The PDK used here is IHP SG13G2 with a modified .lib file: the timing, capacitance and power values were changed, while the .lef, .gds and wire RC files are unchanged. All results below are for the modified .lib, and differ from what the original PDK gives.

===== config.mk =====
export PLATFORM = ihp-sg13g2
export DESIGN_NAME = logic_result_stage
export DESIGN_NICKNAME = d
export VERILOG_FILES = /design/src/rtl/logic_result_stage.sv
export SDC_FILE = /design/constraint.sdc
export NUM_CORES = 1
export LEC_CHECK = 0
export BUFFER_PORTS_ARGS = -buffer_cell sg13g2_buf_2
export CAP_MARGIN = 20
export CORE_AREA = 20 20 156 125
export CTS_CLUSTER_DIAMETER = 60
export CTS_CLUSTER_SIZE = 7
export DETAILED_ROUTE_END_ITERATION = 10
export DIE_AREA = 0 0 176 145
export LIB_FILES = /design/modified/sg13g2_stdcell_typ_1p20V_25C.lib
export PLACE_DENSITY = 0.87
export SLEW_MARGIN = 40
export SYNTH_ARGS = -nofsm -noshare
export SYNTH_HDL_FRONTEND = slang
export SYNTH_SLANG_ARGS = --single-unit

===== constraint.sdc =====
create_clock -name clk -period 2.5 [get_ports clk]
set_input_delay 0.25 -clock clk [delete_from_list [all_inputs] [get_ports clk]]
set_output_delay 0.25 -clock clk [all_outputs]
set_load 0.01 [all_outputs]

===== src/rtl/logic_result_stage.sv =====
// Registered two-entry output stage behind the 32-bit logic unit: buffers each
// result with its select code and precomputed status flags behind valid/ready handshakes.
module logic_result_stage #(
  parameter int WIDTH = 32,
  parameter int CNT_W = 16
) (
  input  logic             clk,
  input  logic             rst,
  input  logic             in_valid,
  output logic             in_ready,
  input  logic [WIDTH-1:0] in_r,
  input  logic [1:0]       in_sel,
  output logic             out_valid,
  input  logic             out_ready,
  output logic [WIDTH-1:0] out_r,
  output logic [1:0]       out_sel,
  output logic             out_zero,
  output logic             out_neg,
  output logic             out_parity,
  output logic             out_illegal,
  output logic             illegal_seen,
  output logic [CNT_W-1:0] op_count
);

  // Handshake: a transfer happens on a rising edge where valid && ready on the
  // same side; valid never waits on ready, and ready never looks at out_ready.

  // Entry layout: {result, sel, zero, neg, parity, illegal}
  localparam int EW = WIDTH + 6;

  typedef enum logic [1:0] {
    EMPTY = 2'd0,
    ONE   = 2'd1,
    FULL  = 2'd2
  } state_t;

  state_t        state, state_nxt;
  logic [EW-1:0] head_q, tail_q, in_entry;
  logic          push, pop;
  logic          load_head_in, load_tail_in, load_head_tail, clear_head;

  assign in_entry  = {in_r, in_sel, (in_r == '0), in_r[WIDTH-1], ^in_r, (in_sel == 2'b11)};
  assign in_ready  = (state != FULL) && !rst;
  assign out_valid = (state != EMPTY);
  assign push      = in_valid && in_ready;
  assign pop       = out_valid && out_ready;

  always_ff @(posedge clk) begin
    if (rst) state <= EMPTY;
    else     state <= state_nxt;
  end

  always_comb begin
    state_nxt      = state;
    load_head_in   = 1'b0;
    load_tail_in   = 1'b0;
    load_head_tail = 1'b0;
    clear_head     = 1'b0;
    case (state)
      EMPTY: begin
        if (push) begin
          load_head_in = 1'b1;
          state_nxt    = ONE;
        end
      end
      ONE: begin
        // With push and pop together the incoming entry replaces the departing head.
        if (push && pop) begin
          load_head_in = 1'b1;
        end else if (push) begin
          load_tail_in = 1'b1;
          state_nxt    = FULL;
        end else if (pop) begin
          clear_head = 1'b1;
          state_nxt  = EMPTY;
        end
      end
      FULL: begin
        if (pop) begin
          load_head_tail = 1'b1;
          state_nxt      = ONE;
        end
      end
      default: state_nxt = EMPTY;
    endcase
  end

  always_ff @(posedge clk) begin
    if (rst) begin
      head_q       <= '0;
      tail_q       <= '0;
      illegal_seen <= 1'b0;
      op_count     <= '0;
    end else begin
      if (load_head_in)        head_q <= in_entry;
      else if (load_head_tail) head_q <= tail_q;
      else if (clear_head)     head_q <= '0;
      if (load_tail_in)        tail_q <= in_entry;
      if (push && (in_sel == 2'b11)) illegal_seen <= 1'b1;
      if (pop) op_count <= op_count + CNT_W'(1);
    end
  end

  assign out_r       = head_q[EW-1:6];
  assign out_sel     = head_q[5:4];
  assign out_zero    = head_q[3];
  assign out_neg     = head_q[2];
  assign out_parity  = head_q[1];
  assign out_illegal = head_q[0];

endmodule

===== ihp-sg13g2_excerpts/config.mk =====
# Excerpt of ihp-sg13g2/config.mk
# The design's config.mk overrides what is set with ?=.
export DONT_USE_CELLS += \
sg13g2_lgcp_1 \
sg13g2_sighold \
sg13g2_slgcp_1 \
sg13g2_dfrbp_2
export IO_PLACER_V ?= Metal2
export IO_PLACER_H ?= Metal3
export MIN_ROUTING_LAYER    ?= Metal2
export MAX_ROUTING_LAYER    ?= Metal5

===== ihp-sg13g2_excerpts/tech.lef =====
# Excerpt of ihp-sg13g2/lef/sg13g2_tech.lef
LAYER Metal1
  TYPE ROUTING ;
  DIRECTION HORIZONTAL ;
  PITCH 0.42 ;
  WIDTH 0.16 ;
END Metal1
LAYER Metal2
  TYPE ROUTING ;
  DIRECTION VERTICAL ;
  PITCH 0.48 ;
  WIDTH 0.20 ;
END Metal2
LAYER Metal3
  TYPE ROUTING ;
  DIRECTION HORIZONTAL ;
  PITCH 0.42 ;
  WIDTH 0.20 ;
END Metal3
LAYER Metal4
  TYPE ROUTING ;
  DIRECTION VERTICAL ;
  PITCH 0.48 ;
  WIDTH 0.20 ;
END Metal4
LAYER Metal5
  TYPE ROUTING ;
  DIRECTION HORIZONTAL ;
  PITCH 0.42 ;
  WIDTH 0.20 ;
END Metal5
# Excerpt of ihp-sg13g2/lef/sg13g2_stdcell.lef
SITE CoreSite
  CLASS CORE ;
  SIZE 0.48 BY 3.78 ;
END CoreSite

===== ihp-sg13g2_excerpts/setRC.tcl =====
# Excerpt of ihp-sg13g2/setRC.tcl
# kohm/um and pF/um, for estimates until the routed wires are extracted.
set_layer_rc -layer Metal2 -resistance 2.53519E-03 -capacitance 1.69121E-04
set_layer_rc -layer Metal3 -resistance 1.54329E-03 -capacitance 1.82832E-04
set_layer_rc -layer Metal4 -resistance 6.31424E-04 -capacitance 1.66454E-04
set_layer_rc -layer Metal5 -resistance 6.84051E-04 -capacitance 8.57431E-05
set_wire_rc -signal -resistance 2.07259E-03 -capacitance 1.73072E-04
set_wire_rc -clock -resistance 2.48603E-03 -capacitance 1.44812E-04

===== ihp-sg13g2_excerpts/modified/cells.lib =====
/* Modified .lib (not the original IHP SG13G2 values) */
/* An excerpt, not the whole library; the values are the modified ones that the flow read. It holds,
   for a selection of cell families, the type with the most instances after synthesis (run 1). It
   also covers part of the worst setup path after layout (run 1). Delay tables are given for some
   arcs of that path, cut to the rows and columns near its slews and loads. The other tables are
   samples, cut to their first index points. Other cells, attributes and tables are omitted. */
/* /design/modified/sg13g2_stdcell_typ_1p20V_25C.lib (modified) */
library (sg13g2_stdcell_typ_1p20V_25C) {
  delay_model : table_lookup;
  capacitive_load_unit (1,pf);
  leakage_power_unit : "1pW";
  time_unit : "1ns";
  voltage_unit : "1V";
  input_threshold_pct_fall : 50;
  input_threshold_pct_rise : 50;
  nom_voltage : 1.2;
  output_threshold_pct_fall : 50;
  output_threshold_pct_rise : 50;
  slew_lower_threshold_pct_fall : 20;
  slew_lower_threshold_pct_rise : 20;
  slew_upper_threshold_pct_fall : 80;
  slew_upper_threshold_pct_rise : 80;
  power_lut_template (POWER_7x7ds1) {
    variable_1 : input_transition_time;
    variable_2 : total_output_net_capacitance;
  }
  lu_table_template (TIMING_DELAY_7x7ds1) {
    variable_1 : input_net_transition;
    variable_2 : total_output_net_capacitance;
  }
  power_lut_template (passive_POWER_7x1ds1) {
    variable_1 : input_transition_time;
  }
  cell (sg13g2_a21oi_1) {
    area : 9.072;
    cell_leakage_power : 73.2653;
    pin (Y) {
      direction : "output";
      function : "!((A1*A2)+B1)";
      timing () {
        related_pin : "A1";
        timing_sense : negative_unate;
        timing_type : combinational;
        cell_rise (TIMING_DELAY_7x7ds1) {
          index_1 ("0.0186, 0.0966, 0.174");
          index_2 ("0.001, 0.0234");
          values ( \
            "0.0281461, 0.107222", \
            "0.0435887, 0.126697", \
            "0.052042, 0.143071" \
          );
        }
      }
      internal_power () {
        related_pin : "B1";
        rise_power (POWER_7x7ds1) {
          index_1 ("0.0186, 0.0966");
          index_2 ("0.001, 0.0234");
          values ( \
            "0.00266778, 0.00320006", \
            "0.00259707, 0.00290401" \
          );
        }
      }
    }
    pin (A1) {
      direction : "input";
      capacitance : 0.00253169;
    }
    pin (A2) {
      direction : "input";
      capacitance : 0.00256157;
    }
    pin (B1) {
      direction : "input";
      capacitance : 0.00241776;
    }
  }
  cell (sg13g2_and2_1) {
    area : 9.072;
    pin (X) {
      direction : "output";
      function : "(A*B)";
      timing () {
        related_pin : "B";
        timing_sense : positive_unate;
        timing_type : combinational;
        cell_fall (TIMING_DELAY_7x7ds1) {
          index_1 ("0.0186, 0.0966, 0.174");
          index_2 ("0.001, 0.0234");
          values ( \
            "0.0620592, 0.119145", \
            "0.0983396, 0.156567", \
            "0.122071, 0.18166" \
          );
        }
      }
    }
    pin (A) {
      direction : "input";
      capacitance : 0.00213575;
    }
    pin (B) {
      direction : "input";
      capacitance : 0.00213034;
    }
  }
  cell (sg13g2_and3_1) {
    area : 12.7008;
    cell_leakage_power : 117.33;
    pin (X) {
      direction : "output";
      function : "(A*B*C)";
    }
    pin (A) {
      direction : "input";
      capacitance : 0.00213;
    }
    pin (B) {
      direction : "input";
      capacitance : 0.0021121;
    }
    pin (C) {
      direction : "input";
      capacitance : 0.00211888;
    }
  }
  cell (sg13g2_buf_1) {
    area : 7.2576;
    cell_leakage_power : 126.865;
    pin (X) {
      direction : "output";
      function : "A";
      timing () {
        related_pin : "A";
        timing_sense : positive_unate;
        timing_type : combinational;
        cell_rise (TIMING_DELAY_7x7ds1) {
          index_1 ("0.0186, 0.0966, 0.174, 0.3294");
          index_2 ("0.0234, 0.039, 0.0648");
          values ( \
            "0.0749548, 0.103279, 0.150032", \
            "0.0969982, 0.125369, 0.172048", \
            "0.111006, 0.139323, 0.186081", \
            "0.131758, 0.160021, 0.206568" \
          );
        }
      }
    }
    pin (A) {
      direction : "input";
      capacitance : 0.00196915;
    }
  }
  cell (sg13g2_dfrbpq_1) {
    area : 48.9888;
    cell_leakage_power : 372.677;
    pin (Q) {
      direction : "output";
      function : "IQ";
      timing () {
        related_pin : "CLK";
        timing_sense : non_unate;
        timing_type : rising_edge;
        cell_rise (TIMING_DELAY_7x7ds1) {
          index_1 ("0.0186, 0.0966, 0.174");
          index_2 ("0.001, 0.0234");
          values ( \
            "0.156312, 0.221556", \
            "0.193883, 0.259702", \
            "0.219552, 0.28525" \
          );
        }
      }
    }
    pin (CLK) {
      direction : "input";
      capacitance : 0.00204956;
      internal_power () {
        rise_power (passive_POWER_7x1ds1) {
          index_1 ("0.0186, 0.0966");
          values ( \
            "0.0129248, 0.0124728" \
          );
        }
      }
    }
    pin (D) {
      direction : "input";
      capacitance : 0.00105052;
    }
    pin (RESET_B) {
      direction : "input";
      capacitance : 0.00376413;
    }
    ff (IQ,IQN) {
      clear : "RESET_B'";
      clocked_on : "CLK";
      next_state : "D";
    }
  }
  cell (sg13g2_inv_1) {
    area : 5.4432;
    cell_leakage_power : 70.5636;
    pin (Y) {
      direction : "output";
      function : "!(A)";
      timing () {
        related_pin : "A";
        timing_sense : negative_unate;
        timing_type : combinational;
        cell_rise (TIMING_DELAY_7x7ds1) {
          index_1 ("0.0186, 0.0966");
          index_2 ("0.001, 0.0234");
          values ( \
            "0.0166574, 0.0687665", \
            "0.0322651, 0.103177" \
          );
        }
      }
    }
    pin (A) {
      direction : "input";
      capacitance : 0.00289612;
    }
  }
  cell (sg13g2_nand2_1) {
    area : 7.2576;
    cell_leakage_power : 82.8705;
    pin (Y) {
      direction : "output";
      function : "!(A*B)";
      timing () {
        related_pin : "B";
        timing_sense : negative_unate;
        timing_type : combinational;
        cell_fall (TIMING_DELAY_7x7ds1) {
          index_1 ("0.0966, 0.174, 0.3294");
          index_2 ("0.001, 0.0234, 0.039");
          values ( \
            "0.0382044, 0.105638, 0.146898", \
            "0.0473416, 0.12567, 0.168961", \
            "0.0590932, 0.158455, 0.207164" \
          );
        }
      }
      internal_power () {
        related_pin : "B";
        rise_power (POWER_7x7ds1) {
          index_1 ("0.0186, 0.0966, 0.174");
          index_2 ("0.001, 0.0234, 0.039");
          values ( \
            "0.00201406, 0.00216639, 0.00214091", \
            "0.00185655, 0.00202584, 0.0020312", \
            "0.00197667, 0.00196217, 0.00200048" \
          );
        }
      }
    }
    pin (A) {
      direction : "input";
      capacitance : 0.00288593;
    }
    pin (B) {
      direction : "input";
      capacitance : 0.00297812;
    }
  }
  cell (sg13g2_nor2_1) {
    area : 7.2576;
    cell_leakage_power : 50.5833;
    pin (Y) {
      direction : "output";
      function : "!(A+B)";
      timing () {
        related_pin : "B";
        timing_sense : negative_unate;
        timing_type : combinational;
        cell_fall (TIMING_DELAY_7x7ds1) {
          index_1 ("0.0186, 0.0966");
          index_2 ("0.001, 0.0234");
          values ( \
            "0.0157959, 0.0530932", \
            "0.0311015, 0.0862423" \
          );
        }
      }
    }
    pin (A) {
      direction : "input";
      capacitance : 0.00252376;
    }
    pin (B) {
      direction : "input";
      capacitance : 0.00242282;
    }
  }
  cell (sg13g2_o21ai_1) {
    area : 9.072;
    cell_leakage_power : 84.8488;
    pin (Y) {
      direction : "output";
      function : "!((A1+A2)*B1)";
      timing () {
        related_pin : "A1";
        timing_sense : negative_unate;
        timing_type : combinational;
        cell_rise (TIMING_DELAY_7x7ds1) {
          index_1 ("0.0186, 0.0966, 0.174");
          index_2 ("0.001, 0.0234, 0.039");
          values ( \
            "0.0715204, 0.239281, 0.354153", \
            "0.102023, 0.273954, 0.389129", \
            "0.121856, 0.303629, 0.419225" \
          );
        }
      }
    }
    pin (A1) {
      direction : "input";
      capacitance : 0.00310183;
    }
    pin (A2) {
      direction : "input";
      capacitance : 0.00307335;
    }
    pin (B1) {
      direction : "input";
      capacitance : 0.00295286;
    }
  }
  cell (sg13g2_or2_1) {
    area : 9.072;
    cell_leakage_power : 80.4265;
    pin (X) {
      direction : "output";
      function : "(A+B)";
      timing () {
        related_pin : "A";
        timing_sense : positive_unate;
        timing_type : combinational;
        cell_rise (TIMING_DELAY_7x7ds1) {
          index_1 ("0.0186, 0.0966, 0.174");
          index_2 ("0.001, 0.0234");
          values ( \
            "0.0349474, 0.0758514", \
            "0.0579888, 0.0992174", \
            "0.0728481, 0.114616" \
          );
        }
      }
    }
    pin (A) {
      direction : "input";
      capacitance : 0.0025675;
    }
    pin (B) {
      direction : "input";
      capacitance : 0.002389;
    }
  }
  cell (sg13g2_tiehi) {
    area : 7.2576;
    cell_leakage_power : 64.4534;
    pin (L_HI) {
      direction : "output";
      function : "1";
    }
  }
  cell (sg13g2_xnor2_1) {
    area : 14.5152;
    cell_leakage_power : 159.709;
    pin (Y) {
      direction : "output";
      function : "!(A^B)";
      timing () {
        related_pin : "A";
        timing_sense : non_unate;
        timing_type : combinational;
        cell_rise (TIMING_DELAY_7x7ds1) {
          index_1 ("0.0186, 0.0966, 0.174");
          index_2 ("0.001, 0.0234, 0.039");
          values ( \
            "0.0402531, 0.137947, 0.204497", \
            "0.060634, 0.161751, 0.22857", \
            "0.0732949, 0.182312, 0.249708" \
          );
        }
      }
    }
    pin (A) {
      direction : "input";
      capacitance : 0.00579044;
    }
    pin (B) {
      direction : "input";
      capacitance : 0.00524096;
    }
  }
}

# results with the modified .lib
After elaboration in Yosys (flattened, before gate mapping)
Cells that the tools add are included.
{ "totals": {"ff_bits": 95, "output_inout_bits": 57, "elab_cells": 45} }
{ "classes": {"add_sub_neg": 1, "eq_ne": 8, "muxes": 19, "reduce_logical": 12} }
{ "ops": {"columns": ["op", "n"], "rows": [
  ["38-bit two-way mux", 3],
  ["32-bit logical NOT", 1],
  ["32-bit XOR reduction", 1],
  ["16-bit by 1-bit adder with 16-bit output, second input constant", 1],
  ["2-bit two-way mux", 5],
  ["1-bit two-way mux", 9],
  ["2-bit != test, second input constant", 4],
  ["2-bit case mux with 3 select lines", 1],
  ["1-bit logical AND", 5],
  ["2-bit == test, second input constant", 2],
  ["4-bit AND reduction", 1],
  ["3-bit != test, second input constant", 1],
  ["3-bit nonzero test", 1],
  ["2-bit by 1-bit == test with 1-bit output, second input constant", 1],
  ["2-bit logical NOT", 1],
  ["1-bit case mux with 2 select lines", 1],
  ["2-bit nonzero test", 1],
  ["1-bit logical NOT", 1]
]} }

Logic depth before layout (Yosys ltp)
Gate-level depths: netlist (run 1).
{ "logic_depth": {"ltp_word": 9, "ltp_mapped": 9, "mapped_depth_nobuf": 6} }

Least setup slack after synthesis (run 1)
Ideal clock, no wire load.
{ "synth_timing": {"path_kind": "input -> register", "from": "in out_ready", "to": "reg op_count[11]", "setup_time_ns": 0.117, "arrival_time_ns": 0.786, "t_required_ns": 2.383, "setup_slack_ns": 1.597, "path_stages": 7, "n_path_buf": 1, "path_cell_list": "buf_8 -> o21ai_1 -> or3_1 -> nor3_2 -> and3_1 -> xnor2_1 -> nor2_1"} }
{ "synth_via": {"elab_chain_len": 1} }
{ "synth_lines": {"columns": ["element", "line", "rtl"], "rows": [
  ["from (decl)", "14", "input logic out_ready,"],
  ["1-bit logical AND", "46", "assign pop = out_valid && out_ready;"],
  ["to (signal assigned)", "100", "if (pop) op_count <= op_count + CNT_W'(1);"],
  ["to (decl)", "22", "output logic [CNT_W-1:0] op_count"]
]} }
No other way between the ends.
A chain may end at the register's enable or synchronous reset.

Worst setup path in the final report (run 1)
{ "layout_timing": {"from": "reg state[0]", "to": "reg head_q[16]"} }
{ "layout_via": {"elab_chain_len": 7} }
{ "layout_lines": {"columns": ["element", "line", "rtl"], "rows": [
  ["from (decl)", "37", "state_t state, state_nxt;"],
  ["from (signal assigned)", "50", "else state <= state_nxt;"],
  ["2-bit != test / 2-bit nonzero test (equally long branches)", "43, 44", null],
  ["1-bit logical AND, on equally long branches", "43, 46", null],
  ["1-bit logical AND / 1-bit two-way mux (equally long branches)", "45, 73, 79", null],
  ["1-bit logical AND / 1-bit two-way mux (equally long branches)", "68, 70", null],
  ["1-bit two-way mux", "68", "if (push && pop) begin"],
  ["1-bit case mux with 2 select lines / 1-bit two-way mux (equally long branches)", "59", "case (state)"],
  ["3-bit nonzero test (no line) / 38-bit two-way mux (equally long branches)", null, null],
  ["to (signal assigned)", "95", "if (load_head_in) head_q <= in_entry;"],
  ["to (signal assigned)", "96", "else if (load_head_tail) head_q <= tail_q;"],
  ["to (decl)", "38", "logic [EW-1:0] head_q, tail_q, in_entry;"]
]} }
Several ways; a longest one is shown, not always the timed one.

Use of the excerpt's cells after synthesis (run 1)
{ "synth_cell_usage": {"columns": ["lib_cell", "n", "area_um2"], "rows": [
  ["nand2_1", 112, 812.9],
  ["dfrbpq_1", 93, 4556.0],
  ["a21oi_1", 76, 689.5],
  ["xnor2_1", 33, 479.0],
  ["nor2_1", 30, 217.7],
  ["buf_1", 26, 188.7],
  ["o21ai_1", 5, 45.4],
  ["inv_1", 5, 27.2],
  ["and3_1", 2, 25.4],
  ["and2_1", 2, 18.1],
  ["or2_1", 2, 18.1],
  ["tiehi", 1, 7.3],
  ["types not in the excerpt (14)", 92, 1056.5],
  ["all cells", 479, 8141.7]
]} }

Worst setup path after layout (run 1), arc by arc
Loads are pin plus wire capacitance. Wire resistance can move a delay away from a plain table lookup.
{ "layout_launch": {"path_kind": "register -> register", "launch_clk_at_ns": 0.1921} }
{ "layout_arcs": {"columns": ["lib_cell", "arc", "edge_in_out", "wire_delay_in_ns", "input_slew_ns", "fanout", "load_cap_pF", "arc_delay_ns"], "rows": [
  ["dfrbpq_1", "CLK -> Q", "rise -> rise", 0.0000, 0.0202, 3, 0.0108, 0.1856],
  ["buf_1", "A -> X", "rise -> rise", 0.0000, 0.0531, 7, 0.0254, 0.0881],
  ["nor2_1", "B -> Y", "rise -> fall", 0.0001, 0.0711, 4, 0.0151, 0.0571],
  ["and2_1", "B -> X", "fall -> fall", 0.0001, 0.0452, 3, 0.0099, 0.0972],
  ["nor2_1", "A -> Y", "fall -> rise", 0.0000, 0.0409, 5, 0.0178, 0.1068],
  ["buf_1", "A -> X", "rise -> rise", 0.0002, 0.1155, 7, 0.0290, 0.1103],
  ["buf_1", "A -> X", "rise -> rise", 0.0006, 0.0809, 7, 0.0289, 0.1025],
  ["buf_1", "A -> X", "rise -> rise", 0.0001, 0.0805, 8, 0.0387, 0.1197],
  ["nand2_1", "B -> Y", "rise -> fall", 0.0005, 0.1058, 1, 0.0102, 0.0674],
  ["a21oi_1", "A1 -> Y", "fall -> rise", 0.0002, 0.0482, 1, 0.0044, 0.0462]
]} }
{ "layout_path_end": {"arrival_time_ns": 1.1749, "t_required_ns": 2.5712, "setup_slack_ns": 1.3962} }

# results with the modified .lib
==> summary.md, run 1 <==
| Metric | Value |
|---|---|
| GR Util All Layers | `8.54%` |
| Final ANT Viol Nets | `0` |
| Most frequent cells in the layout | `nand2_1 (112), buf_2 (97), dfrbpq_1 (93), tiehi (93), a21oi_1 (76)` |
| Clk_skew | `0.00302 ns` |
| Fin Hold WS | `~0.18 ns` |
| Final period util | `44.2%` |
| Clock transition at path regs | `0.02 ns` |
| DRC marker count from the first detailed-route iteration | `193` |
| Fill cell count | `627` |
| Worst-Margin Slew | `0.259 ns` |
| Post-route cell area | `10,100 sq um` |
| First-pass GRT wire length | `25,300 um` |
| R2r startpoint | `state[0]` |
| Core area | `~14,000 sq um` |
| Post-Place Cell Area | `9650 sq um` |
| Cell area after synthesis | `slightly above 8000 sq um` |
| Combinational power share | `7.5%` |
| LEAKAGE | `0.295 uW` |
| Share of cells above drive strength 1 | `16.8%` |
| Psw | `around 470 uW` |
| Starting Density | `a little under 60%` |
| Sw frac | `about an eighth` |
| Crit path max fanout | `8` |
| DRT Pass-1 Iters | `4` |
| Syn. warnings | `1` |
| Crit path cell chain | `buf_1 -> nor2_1 -> and2_1 -> nor2_1 -> buf_1 -> buf_1 -> buf_1 -> nand2_1 -> a21oi_1` |
| Area of the multi-input gates | `3240 sq um` |
| TritonCTS clock tree | `done` |
| Initial antenna violation count | `0` |
| Rows | `27` |
| GRT Metal4 Usage | `0%` |
| Largest stage delay, worst path | `0.19 ns` |
| Failing checks | `max-fanout violations` |
| Nets | `727` |
| Most common cell after layout, fill and taps aside | `nand2_1` |
| Hold-critical path depth | `3` |
| # setup viols final | `0` |
| Register bit count reported by yosys | `93` |
| Post-synthesis sequential area ratio | `~56%` |
| Hpwl dp | `13,100 um` |
| Resized Gates After CTS | `0` |
| Die area | `25,500 sq um` |
| Syn avg cell area | `17.0 sq um` |
| Setup TNS | `0 ns` |
| HP Start | `in_r[4]` |
| Syn Inst Count | `between 400 and 500` |
| Vias | `3,825` |
| Unrepaired setup endpoints after global routing | `no` |
| Congestion Overflow GR | `0` |
| # IOs | `95` |
| # H-tree levels | `4` |
| Most Crowded Layer GR | `Metal2` |
| Metal3 Track Usage GR | `13.2%` |
| Post-route DRC | `0` |
| Vias in the first global route | `3,925` |
| Max-cap violations | `0` |
| Tap cells | `0` |
| CP Capture Type | `flip-flop` |
| Hold Buf Count CTS | `0` |
| Achievable Freq | `0.906 GHz` |
| Max Buffers Root-to-Sink | `2` |
| Startpoint types | `flip-flop` |
| CP max stage cell | `dfrbpq_1` |
| Inserted Clock Buffers | `17` |
| GR Metal2 Demand/Resource | `22.0%` |
| Die Height | `145 um` |
| Final min period | `1.10 ns` |
| Number of vias per cell | `5.54` |
| Worst hold-check path type | `primary input to flip-flop` |
| Clock group share of total power | `23.3%` |
| Crit path top cell by count | `buf_1` |
| Hold-critical path endpoint | `tail_q[10]` |
| Worst relative slew slack | `89.7%` |
| Largest net degree at the start of global routing | `17` |
| Drt wl/cell | `23.5 um` |
| Worst r2r dst | `head_q[16]` |
| Area Overhead vs Synth | `23.7%` |
| Setup Crit Path Kind | `flip-flop to flip-flop` |
| Final hold violations | `0` |
| Diodes inserted | `0` |
| Critical path arrival | `~1.2 ns` |
| Routed WL | `approximately 16,000 um` |
| CTS root buf | `buf_4` |
| Worst Reg-to-Reg Cells | `9` |
| Flop pwr share | `69.2%` |
| Int Power | `3060 uW` |
| IO buf count | `94` |
| Setup slack, reg-to-reg | `1.40 ns` |
| Peak VDD IR | `4110 uV` |
| Chip width | `around 180 um` |
| Pwr per Cell Area | `roughly 350 nW/um^2` |
| Outcome | `finished, violations left` |
| Netlist cell types | `26` |
| Clock Latency Late Sink | `0.19 ns` |
| Critical Path RT | `2.57 ns` |
| Register area | `roughly 4600 sq um` |
| Fin. max-slew vios | `0` |
| Max-fanout violation count | `1` |
| CTS sink cnt | `93` |
| # Post-CTS Setup Buffers | `0` |
| RePlAce Congestion | `0.514` |
-- stage by stage --
stage          setup slack [ns]  power (uW)  util [%]  std cells
4_1_cts                    1.42        3540      72.6        690
3_5_place_dp               1.39        2720      69.6        670
2_1_floorplan              1.60        2610         -        571
6_report                   1.40        3530      72.6        690
5_1_grt                    1.30        3630      72.6        690
3_3_place_gp               1.44        2710      69.6        670
-- cells in the mapped netlist --
library cell    n  area share (%)
a21oi_1        76             8.5
nor2_2          1            0.13
xnor2_1        33             5.9
a22oi_1        35             4.7
buf_2           8            0.89
nor2b_1         1            0.11
nor4_1          8             1.1
and2_1          2            0.22
or2_1           2            0.22
nand2_1       112              10
buf_1          26             2.3
nor2_1         30             2.7
nor3_1          3            0.33
buf_8           2            0.58
or3_1           1            0.16
nor3_2          1            0.20
dfrbpq_1       93              56
inv_1           5            0.33
nand3_1         8            0.89
xor2_1         14             2.5
nand2b_1        1            0.11
and3_1          2            0.31
o21ai_1         5            0.56
nand4_1         6            0.80
a221oi_1        3            0.53
tiehi           1           0.089
-- worst max-delay path by stage --
| stage | startpoint | to | slack [ns] | cells past startpoint |
|---|---|---|---|---|
| finish | state[0] | head_q[16] | 1.40 | 9 |
| global route | state[1] | head_q[16] | 1.30 | 9 |
| CTS | state[1] | head_q[15] | 1.42 | 9 |
| detailed placement | rst | head_q[17] | 1.39 | 11 |
| global placement | rst | head_q[20] | 1.44 | 11 |
| floorplan | out_ready | op_count[11] | 1.60 | 7 |
-- power by group through the flow --
stage / clock [uW] / combinational (uW) / sequential (uW)
after floorplan: 0 / 156 / 2460
after global placement: 0 / 253 / 2450
after detailed placement: 0 / 262 / 2460
after CTS: 839 / 264 / 2440
after global routing: 889 / 292 / 2440
final: 824 / 265 / 2440
-- critical path, delay by kind of cell, from the launching register on --
| family | cells | cell delay [ns] |
|---|---|---|
| simple gates | 4 | 0.34 |
| buf+inv | 4 | 0.42 |
| flops | 1 | 0.19 |
| compound gates | 1 | 0.05 |
-- state kept, by name (all words and copies together) (netlist names) --
register,flops
head_q,37
tail_q,37
op_count,16
state,2
illegal_seen,1
-- cells by family after synthesis --
family	share of synthesized area (%)
XOR/XNOR	8.38
buffers and inverters	4.12
other	0.0891
AND/OR/NAND/NOR	17.2
AO/OA/AOI/OAI	14.2
flip-flops	56.0
-- final cells by class --
type	count	share of cell area, %
Multi-Input combinational cell	344	32.2
Timing Repair Buffer	135	11.4
Sequential cell	93	45.2
Tie cell	93	6.70
Inverter	5	0.270
Clock buffer	20	4.16
-- metal layers --
metal / vias up / wire length, um
Metal5: - / 0
Metal4: 0 / 412
Metal3: 79 / 6950
Metal2: 1708 / 8880
Metal1: 2038 / -
No activity file was read; power rests on OpenSTA's default activity.
==> run 2: changes to the inputs <==
--- a/config.mk
+++ b/config.mk
@@ -5,15 +5,16 @@
 export SDC_FILE = /design/constraint.sdc
 export NUM_CORES = 1
 export LEC_CHECK = 0
+export ABC_AREA = 1
 export BUFFER_PORTS_ARGS = -buffer_cell sg13g2_buf_2
 export CAP_MARGIN = 20
-export CORE_AREA = 20 20 156 125
+export CORE_AREA = 20 20 162 130
 export CTS_CLUSTER_DIAMETER = 60
 export CTS_CLUSTER_SIZE = 7
 export DETAILED_ROUTE_END_ITERATION = 10
-export DIE_AREA = 0 0 176 145
+export DIE_AREA = 0 0 182 150
 export LIB_FILES = /design/modified/sg13g2_stdcell_typ_1p20V_25C.lib
-export PLACE_DENSITY = 0.87
+export PLACE_DENSITY = 0.8
 export SLEW_MARGIN = 40
 export SYNTH_ARGS = -nofsm -noshare
 export SYNTH_HDL_FRONTEND = slang
==> constraint.sdc (replaced) <==
create_clock -name clk -period 1.1 [get_ports clk]
set_input_delay 0.11 -clock clk [delete_from_list [all_inputs] [get_ports clk]]
set_output_delay 0.11 -clock clk [all_outputs]
set_load 0.01 [all_outputs]
# results with the modified .lib
==> run 2 against run 1 <==
The flow still finishes with violations (max-fanout violations); sequential power increased by 130%; sequential share of layout area decreased by 2.2 points; clock skew increased by 0.0079 ns; synthesized cell count increased by 4.0%; critical path depth increased by 1; cell count increased by 5.2%; first-iteration DRC count increased by 25%; die area increased by 7.0%; wire length increased by 6.6%; largest cell class unchanged; highest routed layer unchanged.
==> summary.md, run 2 <==
| Metric | Value |
|---|---|
| Clock transition at path regs | `0.02 ns (about the same)` |
| Pwr per Cell Area | `891 nW/um^2 (+150%)` |
| Netlist cell types | `27 (+3.8%)` |
| Setup TNS | `0 ns (unchanged)` |
| Critical Path RT | `1.15 ns (-1.42 ns)` |
| Share of cells above drive strength 1 | `18.9% (+2.1 points)` |
| Area Overhead vs Synth | `29.7%` |
| Starting Density | `54.5% (-4.2 points)` |
| Vias | `4,007 (+4.8%)` |
| Hold-critical path endpoint | `op_count[1]` |
| Yosys top cell area share | `55.8% (-0.17 points)` |
| Syn avg cell area | `16.4 sq um (-3.5%)` |
| # H-tree levels | `4 (unchanged)` |
| Congestion Overflow GR | `0 (unchanged)` |
| # IOs | `95 (unchanged)` |
| Critical path arrival | `1.10 ns (-0.07 ns)` |
| Worst setup margin | `0.0517 ns (-1.34 ns)` |
| Top-count cell post-synth | `dfrbpq_1` |
| Vias in the first global route | `4,029 (+2.6%)` |
| TritonCTS clock tree | `done` |
| R2r startpoint | `op_count[0]` |
| Failing checks | `max-fanout violations` |
| Register bit count reported by yosys | `93 (unchanged)` |
| Hpwl dp | `13,600 um (+4.2%)` |
| Syn. warnings | `1 (unchanged)` |
| Peak VDD IR | `8700 uV (+110%)` |
| Worst r2r dst | `op_count[15]` |
| GR Util All Layers | `8.57% (+0.025 points)` |
| Utilization after layout | `70.7% (-1.9 points)` |
| Clk_skew | `0.0109 ns (+0.00793 ns)` |
| Most frequent cells in the layout | `buf_2 (108), tiehi (93), dfrbpq_1 (92), a21oi_1 (78), inv_1 (53)` |
| IO buf count | `94 (unchanged)` |
| Non-Filler Instances | `726 (+5.2%)` |
| Worst-Margin Slew | `0.164 ns (-0.0945 ns)` |
| Final ANT Viol Nets | `0 (unchanged)` |
| Most common cell after layout, fill and taps aside | `buf_2` |
| Final min period | `1.05 ns (-0.0555 ns)` |
| Hold-critical path depth | `2 (-1)` |
| DRT Pass-1 Iters | `4 (unchanged)` |
| Chip width | `182 um (+3.4%)` |
| CTS sink cnt | `93 (unchanged)` |
| RePlAce Congestion | `0.518 (+0.68%)` |
| Outcome | `finished, violations left` |
| Startpoint types | `flip-flop` |
| Cell area after synthesis | `8170 sq um (+0.31%)` |
| Post-synthesis sequential area ratio | `55.8% (-0.17 points)` |
| Final hold violations | `0 (unchanged)` |
| Diodes inserted | `0 (unchanged)` |
| Syn Inst Count | `498 (+4.0%)` |
| Placed Cells | `702 (+4.8%)` |
| Initial antenna violation count | `0 (unchanged)` |
| Hold Buf Count CTS | `0 (unchanged)` |
| Worst Reg-to-Reg Cells | `10 (+1)` |
| DRC marker count from the first detailed-route iteration | `242 (+25%)` |
| Crit path max fanout | `4 (-4)` |
| Clock Latency Late Sink | `0.17 ns (-0.02 ns)` |
| Number of vias per cell | `5.52 (-0.44%)` |
| Synth top cells by count | `dfrbpq_1 (93), a21oi_1 (78), inv_1 (54)` |
| Cell taking the most area after synthesis | `dfrbpq_1` |
| CP Capture Type | `flip-flop` |
| Setup Crit Path Kind | `flip-flop to flip-flop` |
| Top_reg_cell synth | `dfrbpq_1` |
| Top cells by area, synth | `dfrbpq_1 (56%), a21oi_1 (8.7%), a22oi_1 (4.8%)` |
| Worst hold-check path type | `primary input to flip-flop` |
| LEAKAGE | `0.356 uW (+21%)` |
| Routed WL | `17,300 um (+6.6%)` |
| # setup viols final | `0 (unchanged)` |
| Largest registers | `head_q x37, tail_q x37, op_count x16` |
| Tap cells | `0 (unchanged)` |
| First-pass GRT wire length | `26,500 um (+4.5%)` |
| Core area | `15,000 sq um (+8.1%)` |
| Max-fanout violation count | `1 (unchanged)` |
| Achievable Freq | `0.954 GHz (+5.3%)` |
| Drt wl/cell | `23.8 um (+1.3%)` |
| Largest net degree at the start of global routing | `17 (unchanged)` |
| Worst relative slew slack | `93.4% (+3.8 points)` |
| Inserted Clock Buffers | `17 (unchanged)` |
| Post-route DRC | `0 (unchanged)` |
| CTS root buf | `buf_8` |
| Max Buffers Root-to-Sink | `2 (unchanged)` |
| Tot Pwr | `9450 uW (+170%)` |
| Setup slack, reg-to-reg | `0.05 ns (-1.34 ns)` |
| Max-cap violations | `0 (unchanged)` |
| Die Height | `150 um (+3.4%)` |
| HP Start | `rst` |
| Post-Place Setup Slack | `0.0497 ns (-1.34 ns)` |
| Final period util | `95.3% (+51 points)` |
| Nets | `763 (+5.0%)` |
| Fin. max-slew vios | `0 (unchanged)` |
| Rows | `28 (+3.7%)` |
| Die area | `27,300 sq um (+7.0%)` |
run 2: changes by cell type after synthesis, moves of 6 or more:
cell / before / now
inv_1: 5 / 54
nand2_1: 112 / 52
nand3_1: 8 / 2
nor2_1: 30 / 41
nor3_1: 3 / 16
nor4_1: 8 / 0
o21ai_1: 5 / 39
xnor2_1: 33 / 26
xor2_1: 14 / 5
run 2: worst max path at each step:
stage / start / endpoint / depth (start not counted)
after global routing: op_count[0] / op_count[15] / 10
after floorplan: state[0] / op_count[15] / 10
after CTS: state[0] / tail_q[0] / 9
after global placement: state[0] / op_count[15] / 9
final: op_count[0] / op_count[15] / 10
after detailed placement: state[0] / tail_q[19] / 9
run 2: metrics by stage:
stage / hold WS, ns / area, sq um
after global placement: 0.238 / 9780
after CTS: 0.0484 / 10600
after floorplan: 0.184 / 8840
after global routing: 0.0519 / 10600
final: 0.0622 / 10600
after detailed placement: 0.233 / 9780
run 2: logic make-up (layout without fill, tap and decap cells):
kind of cell              Yosys count  after routing  synth area share (%)
xor gates and xnor gates           31             31                  5.51
AOI/OAI and AO/OA                 154            154                  18.0
other                               1             93                0.0889
buffers and inverters              89            225                  7.62
and+or+nand+nor                   130            130                  13.0
DFF                                93             93                  55.8
run 2: cell type report:
| class | instances | area (sq um) |
|---|---|---|
| Inverter | 57 | 339 |
| Timing Repair Buffer | 148 | 1260 |
| Clock buffer | 20 | 777 |
| Fill cell | 668 | 4390 |
| Multi-Input combinational cell | 315 | 2980 |
| Sequential cell | 93 | 4560 |
| Tie cell | 93 | 675 |
run 2: critical path: stages, from the launching register on:
cell and delay (ns):
dfrbpq_1 0.21, nand2_1 0.05, nor2b_1 0.07, nand4_1 0.10, nor3_2 0.11, nand4_1 0.07, buf_2 0.06, nor3_2 0.09
nand3_1 0.07, nand2_1 0.03, nor2b_2 0.06
run 2: metal layers:
metal / share of wire (%) / vias up / wire, um / GRT usage, %
Metal4: 3.4 / 0 / 590 / 0.153
Metal1: - / 2100 / - / -
Metal3: 42 / 107 / 7290 / 13.0
Metal5: 0 / - / 0 / 0
Metal2: 54 / 1800 / 9430 / 22.5
run 2: timing repair:
action,in CTS,in global routing
endpoints found under the setup margin,0,53
gates resized for setup,0,6
setup buffers,0,4
run 2: where the power goes:
group          total [uW]  internal (uW)  switching [uW]
Sequential           5610           5560            44.9
Combinational         677            295             382
Clock                3160           2290             866
